## src/rtl/i2c_pkg.sv

```systemverilog
// i2c_pkg: state encoding, SCL phase selects and bus constants shared by the I2C byte primitives
package i2c_pkg;
    typedef enum logic [2:0] {S_IDLE, S_LOW, S_RISE, S_HIGH, S_DONE, S_ABORT} state_t;
    localparam int DEF_DIV = 4;
    localparam int DEF_STRETCH_MAX = 1024;
    localparam logic ACK = 1'b0;
    localparam logic NACK = 1'b1;
    localparam logic [1:0] PH_OFF = 2'd0;
    localparam logic [1:0] PH_LOW = 2'd1;
    localparam logic [1:0] PH_HIGH = 2'd2;
endpackage

```

## src/rtl/i2c_scl_timer.sv

```systemverilog
// i2c_scl_timer: SCL half-period timing with slave stretch wait and stretch timeout
module i2c_scl_timer
    import i2c_pkg::*;
#(
    parameter int DIV = DEF_DIV,
    parameter int STRETCH_MAX = DEF_STRETCH_MAX
) (
    input  logic       clock,
    input  logic       reset_n,
    input  logic       start,
    input  logic       scl_in,
    input  logic [1:0] phase,
    output logic       phase_done,
    output logic       mid_high,
    output logic       timeout
);
    localparam int QW = $clog2(2 * DIV);
    localparam int SW = $clog2(STRETCH_MAX + 1);
    logic [QW-1:0] r_q;
    logic [SW-1:0] r_s;
    logic w_wait, w_en;
    // the high half only starts counting once the bus is seen high; later drops are ignored
    always_comb begin
        w_wait = phase == PH_HIGH && r_q == '0 && !scl_in;
        w_en = phase == PH_LOW || (phase == PH_HIGH && !w_wait);
        phase_done = w_en && r_q == QW'(2 * DIV - 1);
        mid_high = phase == PH_HIGH && r_q == QW'(DIV);
        timeout = w_wait && r_s == SW'(STRETCH_MAX - 1);
    end
    always_ff @(posedge clock or negedge reset_n) begin
        if (!reset_n) begin
            r_q <= '0;
            r_s <= '0;
        end else begin
            r_q <= (start || phase_done || !w_en) ? '0 : r_q + 1'b1;
            r_s <= !w_wait ? '0 : (r_s == SW'(STRETCH_MAX)) ? r_s : r_s + 1'b1;
        end
    end
endmodule

```

## src/rtl/i2c_master_read_byte.sv

```systemverilog
// i2c_master_read_byte: clocks in a DATA_WIDTH-bit word MSB first, then drives ACK/NACK
module i2c_master_read_byte
    import i2c_pkg::*;
#(
    parameter int DATA_WIDTH = 8,
    parameter int DIV = DEF_DIV,
    parameter int STRETCH_MAX = DEF_STRETCH_MAX
) (
    input  logic                  clock,
    input  logic                  reset_n,
    input  logic                  go,
    input  logic                  ack_en,
    output logic                  busy,
    output logic                  finish,
    output logic                  err,
    output logic [DATA_WIDTH-1:0] data,
    input  logic                  sda_in,
    output logic                  sda_oe,
    input  logic                  scl_in,
    output logic                  scl
);
    localparam int BW = $clog2(DATA_WIDTH + 2);
    state_t r_state, w_next;
    logic [BW-1:0] r_bit;
    logic [DATA_WIDTH-1:0] r_sr;
    logic r_ack_bit, r_scl;
    logic w_start, w_last, w_phase_done, w_mid_high, w_timeout;
    logic [1:0] w_phase;

    assign w_start = r_state == S_IDLE && go;
    assign w_last = r_bit == BW'(DATA_WIDTH);
    assign w_phase = r_state == S_LOW ? PH_LOW : (r_state == S_RISE || r_state == S_HIGH) ? PH_HIGH : PH_OFF;

    i2c_scl_timer #(.DIV(DIV), .STRETCH_MAX(STRETCH_MAX)) u_timer (
        .clock      (clock),
        .reset_n    (reset_n),
        .start      (w_start),
        .scl_in     (scl_in),
        .phase      (w_phase),
        .phase_done (w_phase_done),
        .mid_high   (w_mid_high),
        .timeout    (w_timeout)
    );

    always_ff @(posedge clock or negedge reset_n) begin
        if (!reset_n) r_state <= S_IDLE;
        else r_state <= w_next;
    end

    always_comb begin
        w_next = r_state;
        case (r_state)
            S_IDLE: w_next = go ? S_LOW : S_IDLE;
            S_LOW: w_next = w_phase_done ? S_RISE : S_LOW;
            S_RISE: w_next = w_timeout ? S_ABORT : scl_in ? S_HIGH : S_RISE;
            S_HIGH: w_next = !w_phase_done ? S_HIGH : w_last ? S_DONE : S_LOW;
            default: w_next = S_IDLE;
        endcase
    end

    // idle keeps the last driven SCL level so the bus stays owned between primitives
    always_comb begin
        busy = r_state inside {S_LOW, S_RISE, S_HIGH};
        finish = r_state == S_DONE;
        err = r_state == S_ABORT;
        sda_oe = (r_state inside {S_LOW, S_RISE, S_HIGH}) && w_last && r_ack_bit == ACK;
        scl = r_state == S_IDLE ? r_scl : !(r_state == S_LOW || r_state == S_DONE);
    end

    always_ff @(posedge clock or negedge reset_n) begin
        if (!reset_n) begin
            r_bit <= '0;
            r_sr <= '0;
            r_ack_bit <= NACK;
            r_scl <= 1'b1;
            data <= '0;
        end else begin
            r_scl <= scl;
            if (w_start) begin
                r_bit <= '0;
                r_ack_bit <= ack_en ? ACK : NACK;
            end else if (r_state == S_HIGH && w_phase_done && !w_last) begin
                r_bit <= r_bit + 1'b1;
            end
            if (w_mid_high && !w_last) r_sr <= DATA_WIDTH'({r_sr, sda_in});
            if (w_next == S_DONE) data <= r_sr;
        end
    end
endmodule

```

## config.mk

```make
export PLATFORM = asap7
export DESIGN_NAME = i2c_master_read_byte
export DESIGN_NICKNAME = d
export VERILOG_FILES = /design/src/rtl/i2c_pkg.sv /design/src/rtl/i2c_scl_timer.sv /design/src/rtl/i2c_master_read_byte.sv
export SDC_FILE = /design/constraint.sdc
export NUM_CORES = 1
export LEC_CHECK = 0
export BUFFER_PORTS_ARGS = -buffer_cell BUFx2_ASAP7_75t_R
export CORE_MARGIN = 3
export CORE_UTILIZATION = 50
export CORNER = TC
export DETAILED_ROUTE_END_ITERATION = 8
export HOLD_SLACK_MARGIN = 6.0
export PLACE_DENSITY_LB_ADDON = 0.12
export SLEW_MARGIN = 20
export SYNTH_ARGS = -nofsm -noshare
export SYNTH_HDL_FRONTEND = slang
export SYNTH_SLANG_ARGS = --single-unit
```

## constraint.sdc

```tcl
# times in ps, capacitances in fF
create_clock -name clock -period 260 [get_ports clock]
set_input_delay 52 -clock clock [delete_from_list [all_inputs] [get_ports clock]]
set_output_delay 52 -clock clock [all_outputs]
set_load 3 [all_outputs]
```

==> metrics, run 1 <==
PortBufs 18; CP Capture Type output port; Iteration-0 DRC Markers 85; Buf/Inv on CP 3; slowest CP cell DFFASRHQNx1; Worst Tran Pin Value approximately 90 ps; Hold Worst Slack 16.4 ps; sequential area share after synthesis between 50% and 60%; global-route wire length before repair 912 um; Final Hold Vio Count 0; Worst path top cell family by delay flip-flops; number of antenna diodes 0; H-tree levels 2; RePlAce Congestion about 0.56; hold crit path type input pin to asynchronous set/reset pin; Worst R2R Setup Slack 4 ps; largest net degree at the start of global routing 23; Syn Area/Cell about 0.15 um^2; setup violators final 5; Critical Path AT 234 ps; Gate Count Post-Synth 193; final core occ between 60% and 70%; Req. time, crit path just over 200 ps; run status finished with violations; drt pass-1 iters 4; Cell Rows 27; CTS tree built; crit-path cells INVx1, BUFx3, AO21x1, AO21x1, BUFx3; Leak 29.6 nW; clk buf depth 2; synth unique cells 27; Top-Level Pins 19; wire per inst 1.65 um; DRC Markers 0; area of the multi-input gates ~12 um^2; R2R depth 4; setup ws final -25.6 ps; CTS Buf Count 5; #FFs+latches synth 39; Synth warnings 1; Worst setup SP type flop; Die H between 10 and 15 um; CP max stage delay between 70 and 80 ps; violated checks setup timing; M3 Routed Length about 280 um; Final min period between 200 and 300 ps; CP max FO 4; FILL cells about 310; CTS root buf BUFx2; nets@finish about 290; Worst slew margin between 70% and 80%; Layout area overhead 27.5%; Levels on crit path 5; Place WS 1.83 ps; vias in the first global route between 1500 and 2000; Via-to-Cell Ratio ~6.2; Starting Density between 50% and 60%; All-Layer GR Usage ~3.7%; Critical Path Sink scl; share of post-route cells with drive strength above 1 between 30% and 40%; Sequential cell area around 15 um^2; DRT M2 WL approximately 210 um; Die Width ~14 um; Setup crit start r_state[2]$_DFF_PN0_; GR Overflow Total 0; latest clock arrival within the worst-skew pair 54 ps; RR Startpoint u_timer.r_q[2]$_DFF_PN0_; most frequent cells in the layout DFFASRHQNx1, TIEHIx1, BUFx3; clk_skew ~6.5 ps; final WL between 500 and 600 um; fmax about 3500 MHz; WL M4 ~44 um; max cap viols 0; Final HPWL DP around 400 um; core area around 55 um^2; WS Path Type flop to output port; part of the cycle the worst path needs 110%; ANT nets after route 0; PwrDens 16500 nW/um^2; RSZ-0062 raised after global routing true; via count 2111; Reg clk slew, reported paths 37 ps; Mapped Area approximately 29 um^2; final slew viol count 0; die area 186 um^2; r2r endpoint r_sr[0]$_DFFE_PN0P_; Clock Sinks 39; Max IR drop VDD about 3.8 mV
-- kinds of logic after synthesis --
| kind of cell | after synthesis | share of synthesized area [%] |
|---|---|---|
| buffers and inverters | 32 | 6.22 |
| XOR/XNOR | 5 | 2.81 |
| other | 1 | 0.151 |
| AND/OR/NAND/NOR | 77 | 25.1 |
| AO/OA/AOI/OAI | 39 | 14.8 |
| flip-flops | 39 | 50.9 |
-- where the power goes --
group | total [mW] | internal, mW | switching, mW
Combinational | 0.277 | 0.152 | 0.124
Sequential | 0.236 | 0.196 | 0.0400
Clock | 0.0996 | 0.0431 | 0.0565
Total | 0.612 | 0.391 | 0.221
-- synthesized netlist by cell type, drive strengths merged --
library cell	count	share of area (%)
AND3	27	8.2
NOR3	2	1.1
XOR2	3	1.7
OA21	13	4.6
AO31	1	0.80
AND4	4	1.4
AND5	3	1.2
OAI21	3	1.2
AOI21	15	6.0
DFFASRHQN	39	51
OR3	6	1.8
AO21	6	1.8
XNOR2	2	1.2
NOR2	1	0.50
OA211	1	0.40
BUF	10	2.9
OR4	9	3.2
OR5	2	0.80
INV	22	3.3
TIEHI	1	0.15
NAND2	10	3.0
AND2	12	3.6
OR2	1	0.30
-- what timing repair did --
item,4_1_cts,5_1_grt
endpoints found under the setup margin,7,7
setup buffers,8,10
hold endpoints to repair,12,0
hold buffers,2,0
pin swaps,1,1
gates resized for setup,10,3
-- routing by layer --
layer / track usage, % / vias up / part of all wire, %
M1: - / 802 / -
M7: 0 / - / 0
M4: 1.08 / 23 / 7.9
M6: 0 / 0 / 0
M2: 8.42 / 1157 / 37
M5: 1.30 / 0 / 4.5
M3: 7.35 / 129 / 50
-- how the worst min path moves through the flow --
stage / startpoint / slack, ps / depth (start not counted) / to
after floorplan: reset_n / 25 / 0 / r_ack_bit$_DFFE_PN1P_
after global placement: data[4]$_DFFE_PN0P_ / 58 / 1 / data[4]$_DFFE_PN0P_
after detailed placement: r_sr[0]$_DFFE_PN0P_ / 58 / 1 / r_sr[1]$_DFFE_PN0P_
after CTS: ack_en / 16 / 3 / r_ack_bit$_DFFE_PN1P_
after global routing: ack_en / 13 / 3 / r_ack_bit$_DFFE_PN1P_
final: reset_n / 16 / 2 / r_bit[1]$_DFFE_PN0P_
-- through the flow --
| step | cell area, um^2 | power, mW | instances | setup TNS, ps |
|---|---|---|---|---|
| final | 37.0 | 0.612 | 338 | -65.8 |
| after global routing | 37.0 | 0.634 | 338 | -111 |
| after CTS | 36.1 | 0.590 | 328 | -63.6 |
| after detailed placement | 34.2 | 0.470 | 310 | 0 |
| after global placement | 34.2 | 0.468 | 310 | 0 |
| after floorplan | 30.7 | 0.435 | 231 | 0 |
-- cell type report --
type,count,area share (%)
Multi-Input combinational cell,121,33.7
Tie cell,39,4.61
Clock buffer,8,1.93
Timing Repair Buffer,55,12.9
Inverter,22,2.68
Tap cell,54,4.25
Sequential cell,39,39.9
-- state kept, by name, summed over array words and instances (netlist names) --
signal	count
data	8
u_timer.r_q	3
r_sr	8
r_ack_bit	1
r_state	3
r_scl	1
u_timer.r_s	11
r_bit	4
(Power assumes the default switching activity.)
==> run 2, diff against run 1 <==
--- a/config.mk
+++ b/config.mk
@@ -12,6 +12,7 @@
 export DETAILED_ROUTE_END_ITERATION = 8
 export HOLD_SLACK_MARGIN = 6.0
 export PLACE_DENSITY_LB_ADDON = 0.12
+export SKIP_CTS_REPAIR_TIMING = 1
 export SLEW_MARGIN = 20
 export SYNTH_ARGS = -nofsm -noshare
 export SYNTH_HDL_FRONTEND = slang
==> metrics, run 2 (same netlist as run 1, synthesis figures left out) <==
largest net degree at the start of global routing 23 (unchanged); clk_skew 6.29 ps (was 6.54 ps); RePlAce Congestion 0.560 (unchanged); CP Capture Type output port (unchanged); R2R depth 5 (was 4); All-Layer GR Usage 3.71% (was 3.74%); global-route wire length before repair 905 um (was 912 um); final core occ 66.7% (was 67.2%); CTS root buf BUFx2 (unchanged); Top-Level Pins 19 (unchanged); Reg clk slew, reported paths 37 ps (about the same); violated checks setup timing (unchanged); Die Width 13.6 um (unchanged); final slew viol count 0 (unchanged); Via-to-Cell Ratio 6.20 (was 6.25); Final min period 280 ps (was 286 ps); M3 Routed Length 287 um (was 279 um); Clock Sinks 39 (unchanged); fmax 3570 MHz (was 3500 MHz); WS Path Type flop to output port (unchanged); flip-flop count of the largest register after layout 11 (unchanged); via count 2071 (was 2111); part of the cycle the worst path needs 108% (was 110%); Layout area overhead 26.6% (was 27.5%); GR Overflow Total 0 (unchanged); latest clock arrival within the worst-skew pair 54 ps (about the same); Max IR drop VDD 3.76 mV (was 3.80 mV); PortBufs 18 (unchanged); Iteration-0 DRC Markers 61 (was 85); run status finished with violations (unchanged); Overall Power 605 uW (was 612 uW); Worst R2R Setup Slack 0.3 ps (was 4 ps); PwrDens 16500 nW/um^2 (about the same); Starting Density 52.7% (unchanged); max cap viols 0 (unchanged); wire per inst 1.69 um (was 1.65 um); hold crit path type input pin to asynchronous set/reset pin (unchanged); WL M4 42 um (was 44 um); RR Startpoint u_timer.r_q[0]$_DFF_PN0_ (was u_timer.r_q[2]$_DFF_PN0_); CTS Buf Count 5 (unchanged); core area 55.1 um^2 (unchanged); Die H 13.6 um (unchanged); vias in the first global route 1870 (was 1919); Req. time, crit path 208 ps (about the same); final WL 564 um (was 558 um); number of antenna diodes 0 (unchanged); Worst setup SP type flop (unchanged); H-tree levels 2 (unchanged); r2r endpoint r_state[0]$_DFF_PN0_ (was r_sr[0]$_DFFE_PN0P_); Worst slew margin 71.9% (was 72.0%); Cell Rows 27 (unchanged); Biggest register u_timer.r_s (unchanged); ANT nets after route 0 (unchanged); Final HPWL DP 401 um (unchanged); clk buf depth 2 (unchanged); Final Hold Vio Count 0 (unchanged); setup ws final -20.4 ps (was -25.6 ps); setup violators final 5 (unchanged); share of post-route cells with drive strength above 1 35.4% (was 35.9%); nets@finish 285 (was 289); Hold Worst Slack 15.7 ps (was 16.4 ps); Critical Path AT 228 ps (was 234 ps); DRT M2 WL 212 um (was 208 um); Place WS 1.83 ps (unchanged); most frequent cells in the layout DFFASRHQNx1, TIEHIx1, BUFx3 (unchanged); CTS tree built (unchanged); drt pass-1 iters 3 (was 4); die area 186 um^2 (unchanged); DRC Markers 0 (unchanged); top flop regs u_timer.r_s: 11 flops, data: 8 flops, r_sr: 8 flops (unchanged); Worst Tran Pin Value 90.0 ps (was 89.7 ps); CP max FO 5 (was 4); RSZ-0062 raised after global routing true (unchanged); Leak 29.2 nW (was 29.6 nW)
-- run 2: cell count changes in the layout (fill, tap and decap cells not counted) --
cell and change:
BUFx6f +1, BUFx3 -5, INVx2 +1, INVx1 -1
-- run 2: worst max-delay path by stage --
stage	startpoint	to	slack, ps	cells past startpoint
after CTS	r_state[0]$_DFF_PN0_	sda_oe	-39	4
after global placement	u_timer.r_q[0]$_DFF_PN0_	r_sr[0]$_DFFE_PN0P_	4	4
after detailed placement	u_timer.r_q[0]$_DFF_PN0_	r_sr[0]$_DFFE_PN0P_	2	4
after floorplan	r_state[1]$_DFF_PN0_	sda_oe	6	4
final	r_state[2]$_DFF_PN0_	scl	-20	5
after global routing	r_state[2]$_DFF_PN0_	scl	-29	5
-- run 2: stage by stage --
stage | area [um^2] | cells | setup TNS, ps
final | 36.8 | 334 | -53.7
after CTS | 34.9 | 318 | -134
after global placement | 34.2 | 310 | 0
after floorplan | 30.7 | 231 | 0
after detailed placement | 34.2 | 310 | 0
after global routing | 36.8 | 334 | -106
-- run 2: per-layer routing --
metal / global-route usage (%) / up-vias / share of wire (%)
M5: 1.19 / 0 / 3.7
M1: - / 794 / -
M7: 0 / - / 0
M6: 0 / 0 / 0
M4: 1.10 / 22 / 7.4
M2: 8.46 / 1147 / 38
M3: 7.25 / 108 / 51
-- run 2: critical path, stage by stage, from the launching register on --
cell and delay, ps:
DFFASRHQNx1 74, INVx2 14, BUFx6f 20, AO21x1 19
AO21x1 25, BUFx3 22
-- run 2: power breakdown --
| part | switching, mW | total (mW) | internal, mW |
|---|---|---|---|
| registers | 0.0436 | 0.239 | 0.196 |
| clock network | 0.0568 | 0.0999 | 0.0431 |
| logic | 0.120 | 0.266 | 0.146 |
| total | 0.220 | 0.605 | 0.385 |
-- run 2: final cells by class --
| type | instances | area [um^2] |
|---|---|---|
| fillers | 321 | 18.4 |
| flip-flops and latches | 39 | 14.8 |
| multi-input cells | 121 | 12.5 |
| repair buffers | 51 | 4.48 |
| tie cells | 39 | 1.71 |
| well taps | 54 | 1.57 |
| inverters | 22 | 1.01 |
| clock buffers | 8 | 0.714 |
==> run 3, diff against run 2 <==
--- a/config.mk
+++ b/config.mk
@@ -7,10 +7,11 @@
 export LEC_CHECK = 0
 export BUFFER_PORTS_ARGS = -buffer_cell BUFx2_ASAP7_75t_R
 export CORE_MARGIN = 3
-export CORE_UTILIZATION = 50
+export CORE_UTILIZATION = 41
 export CORNER = TC
 export DETAILED_ROUTE_END_ITERATION = 8
 export HOLD_SLACK_MARGIN = 6.0
+export MAX_ROUTING_LAYER = M5
 export PLACE_DENSITY_LB_ADDON = 0.12
 export SKIP_CTS_REPAIR_TIMING = 1
 export SLEW_MARGIN = 20
==> metrics, run 3 (same netlist as run 1, synthesis figures left out) <==
Layout area overhead 23.4% (was 26.6%); PwrDens 16200 nW/um^2 (was 16500 nW/um^2); Worst slew margin 70.4% (was 71.9%); latest clock arrival within the worst-skew pair 53 ps (was 54 ps); part of the cycle the worst path needs 109% (was 108%); Starting Density 42.8% (was 52.7%); Die Width 14.4 um (was 13.6 um); RePlAce Congestion 0.577 (was 0.560); RSZ-0062 raised after global routing true (unchanged); WS Path Type flop to output port (unchanged); Clock Sinks 39 (unchanged); flip-flop count of the largest register after layout 11 (unchanged); Cell Rows 30 (was 27); Req. time, crit path 208 ps (about the same); final core occ 52.9% (was 66.7%); Worst setup SP type flop (unchanged); clk buf depth 2 (unchanged); via count 1887 (was 2071); Worst Tran Pin Value 94.6 ps (was 90.0 ps); clk_skew 5.37 ps (was 6.29 ps); Iteration-0 DRC Markers 66 (was 61); CTS tree built (unchanged); CTS Buf Count 5 (unchanged); H-tree levels 2 (unchanged); area of the multi-input gates 12.5 um^2 (about the same); Final min period 283 ps (was 280 ps); hold crit path type input pin to flop (was input pin to asynchronous set/reset pin); FILL cells 396 (was 321); setup violators final 3 (was 5); fmax 3530 MHz (was 3570 MHz); CP max FO 3 (was 5); final slew viol count 0 (unchanged); fin area 35.9 um^2 (was 36.8 um^2); Reg clk slew, reported paths 35 ps (was 37 ps); Place WS 8.72 ps (was 1.83 ps); All-Layer GR Usage 4.03% (was 3.71%); vias in the first global route 1763 (was 1870); Final Hold Vio Count 0 (unchanged); GR Overflow Total 0 (unchanged); drt pass-1 iters 2 (was 3); number of antenna diodes 0 (unchanged); final WL 515 um (was 564 um); largest net degree at the start of global routing 20 (was 23); Leak 26.6 nW (was 29.2 nW); ANT nets after route 0 (unchanged); nets@finish 274 (was 285); TNS Setup -38.7 ps (was -53.7 ps); Final HPWL DP 405 um (was 401 um); die area 208 um^2 (was 186 um^2); share of post-route cells with drive strength above 1 32.1% (was 35.4%); wire per inst 1.57 um (was 1.69 um); run status finished with violations (unchanged); global-route wire length before repair 855 um (was 905 um); Placed Instance Area 34.5 um^2 (was 34.2 um^2); CP Capture Type output port (unchanged); Max IR drop VDD 3.76 mV (about the same); core area 67.8 um^2 (was 55.1 um^2); Hold Worst Slack 16.3 ps (was 15.7 ps); max cap viols 0 (unchanged); PortBufs 18 (unchanged); top flop regs u_timer.r_s: 11 flops, data: 8 flops, r_sr: 8 flops (unchanged); Biggest register u_timer.r_s (unchanged); violated checks setup timing (unchanged); Sequential cell area 14.8 um^2 (unchanged); Critical Path AT 231 ps (was 228 ps); CTS root buf BUFx2 (unchanged); setup ws final -23.3 ps (was -20.4 ps); Die H 14.4 um (was 13.6 um); Via-to-Cell Ratio 5.75 (was 6.20); DRC Markers 0 (unchanged); most frequent cells in the layout DFFASRHQNx1, TIEHIx1, AND3x1 (was DFFASRHQNx1, TIEHIx1, BUFx3); Top-Level Pins 19 (unchanged)
run 3: layout make-up:
cell class | count | area share (%)
clock buffers | 7 | 2.07
tie cells | 39 | 4.76
inverters | 22 | 2.81
well taps | 60 | 4.88
multi-input cells | 121 | 35.0
repair buffers | 40 | 9.27
flip-flops and latches | 39 | 41.2
run 3: metal layers:
metal	routed length [um]	track usage (%)	vias to the layer above
M1	-	-	770
M2	220	6.97	1051
M3	244	5.76	48
M4	28	1.31	18
M5	21	1.07	0
M6	0	-	0
M7	0	-	-
run 3: final timing paths:
path	to	start	slack (ps)	cells past startpoint
min in group asynchronous	r_sr[5]$_DFFE_PN0P_	reset_n	21	2
setup reg to reg	r_sr[0]$_DFFE_PN0P_	r_state[2]$_DFF_PN0_	11	5
max in group asynchronous	data[1]$_DFFE_PN0P_	reset_n	170	3
hold reg to reg	r_sr[5]$_DFFE_PN0P_	r_sr[4]$_DFFE_PN0P_	55	1
setup / recovery	sda_oe	r_bit[3]$_DFFE_PN0P_	-23	4
hold / removal	r_ack_bit$_DFFE_PN1P_	ack_en	16	3
run 3: where the power goes:
| part | internal [mW] | leakage (nW) | switching, mW |
|---|---|---|---|
| Combinational | 0.129 | 19.5 | 0.113 |
| Clock | 0.0485 | 0.887 | 0.0547 |
| Sequential | 0.196 | 6.22 | 0.0416 |
| Total | 0.373 | 26.6 | 0.209 |
run 3: critical path: stages (launching register included):
cell	delay, ps
DFFASRHQNx1	72
INVx1	20
AND4x1	37
AND3x1	27
BUFx3	21
run 3: metrics by stage:
stage          instances  power (mW)
2_1_floorplan        231       0.435
3_3_place_gp         316       0.473
5_1_grt              328       0.605
3_5_place_dp         316       0.473
4_1_cts              323       0.575
6_report             328       0.582
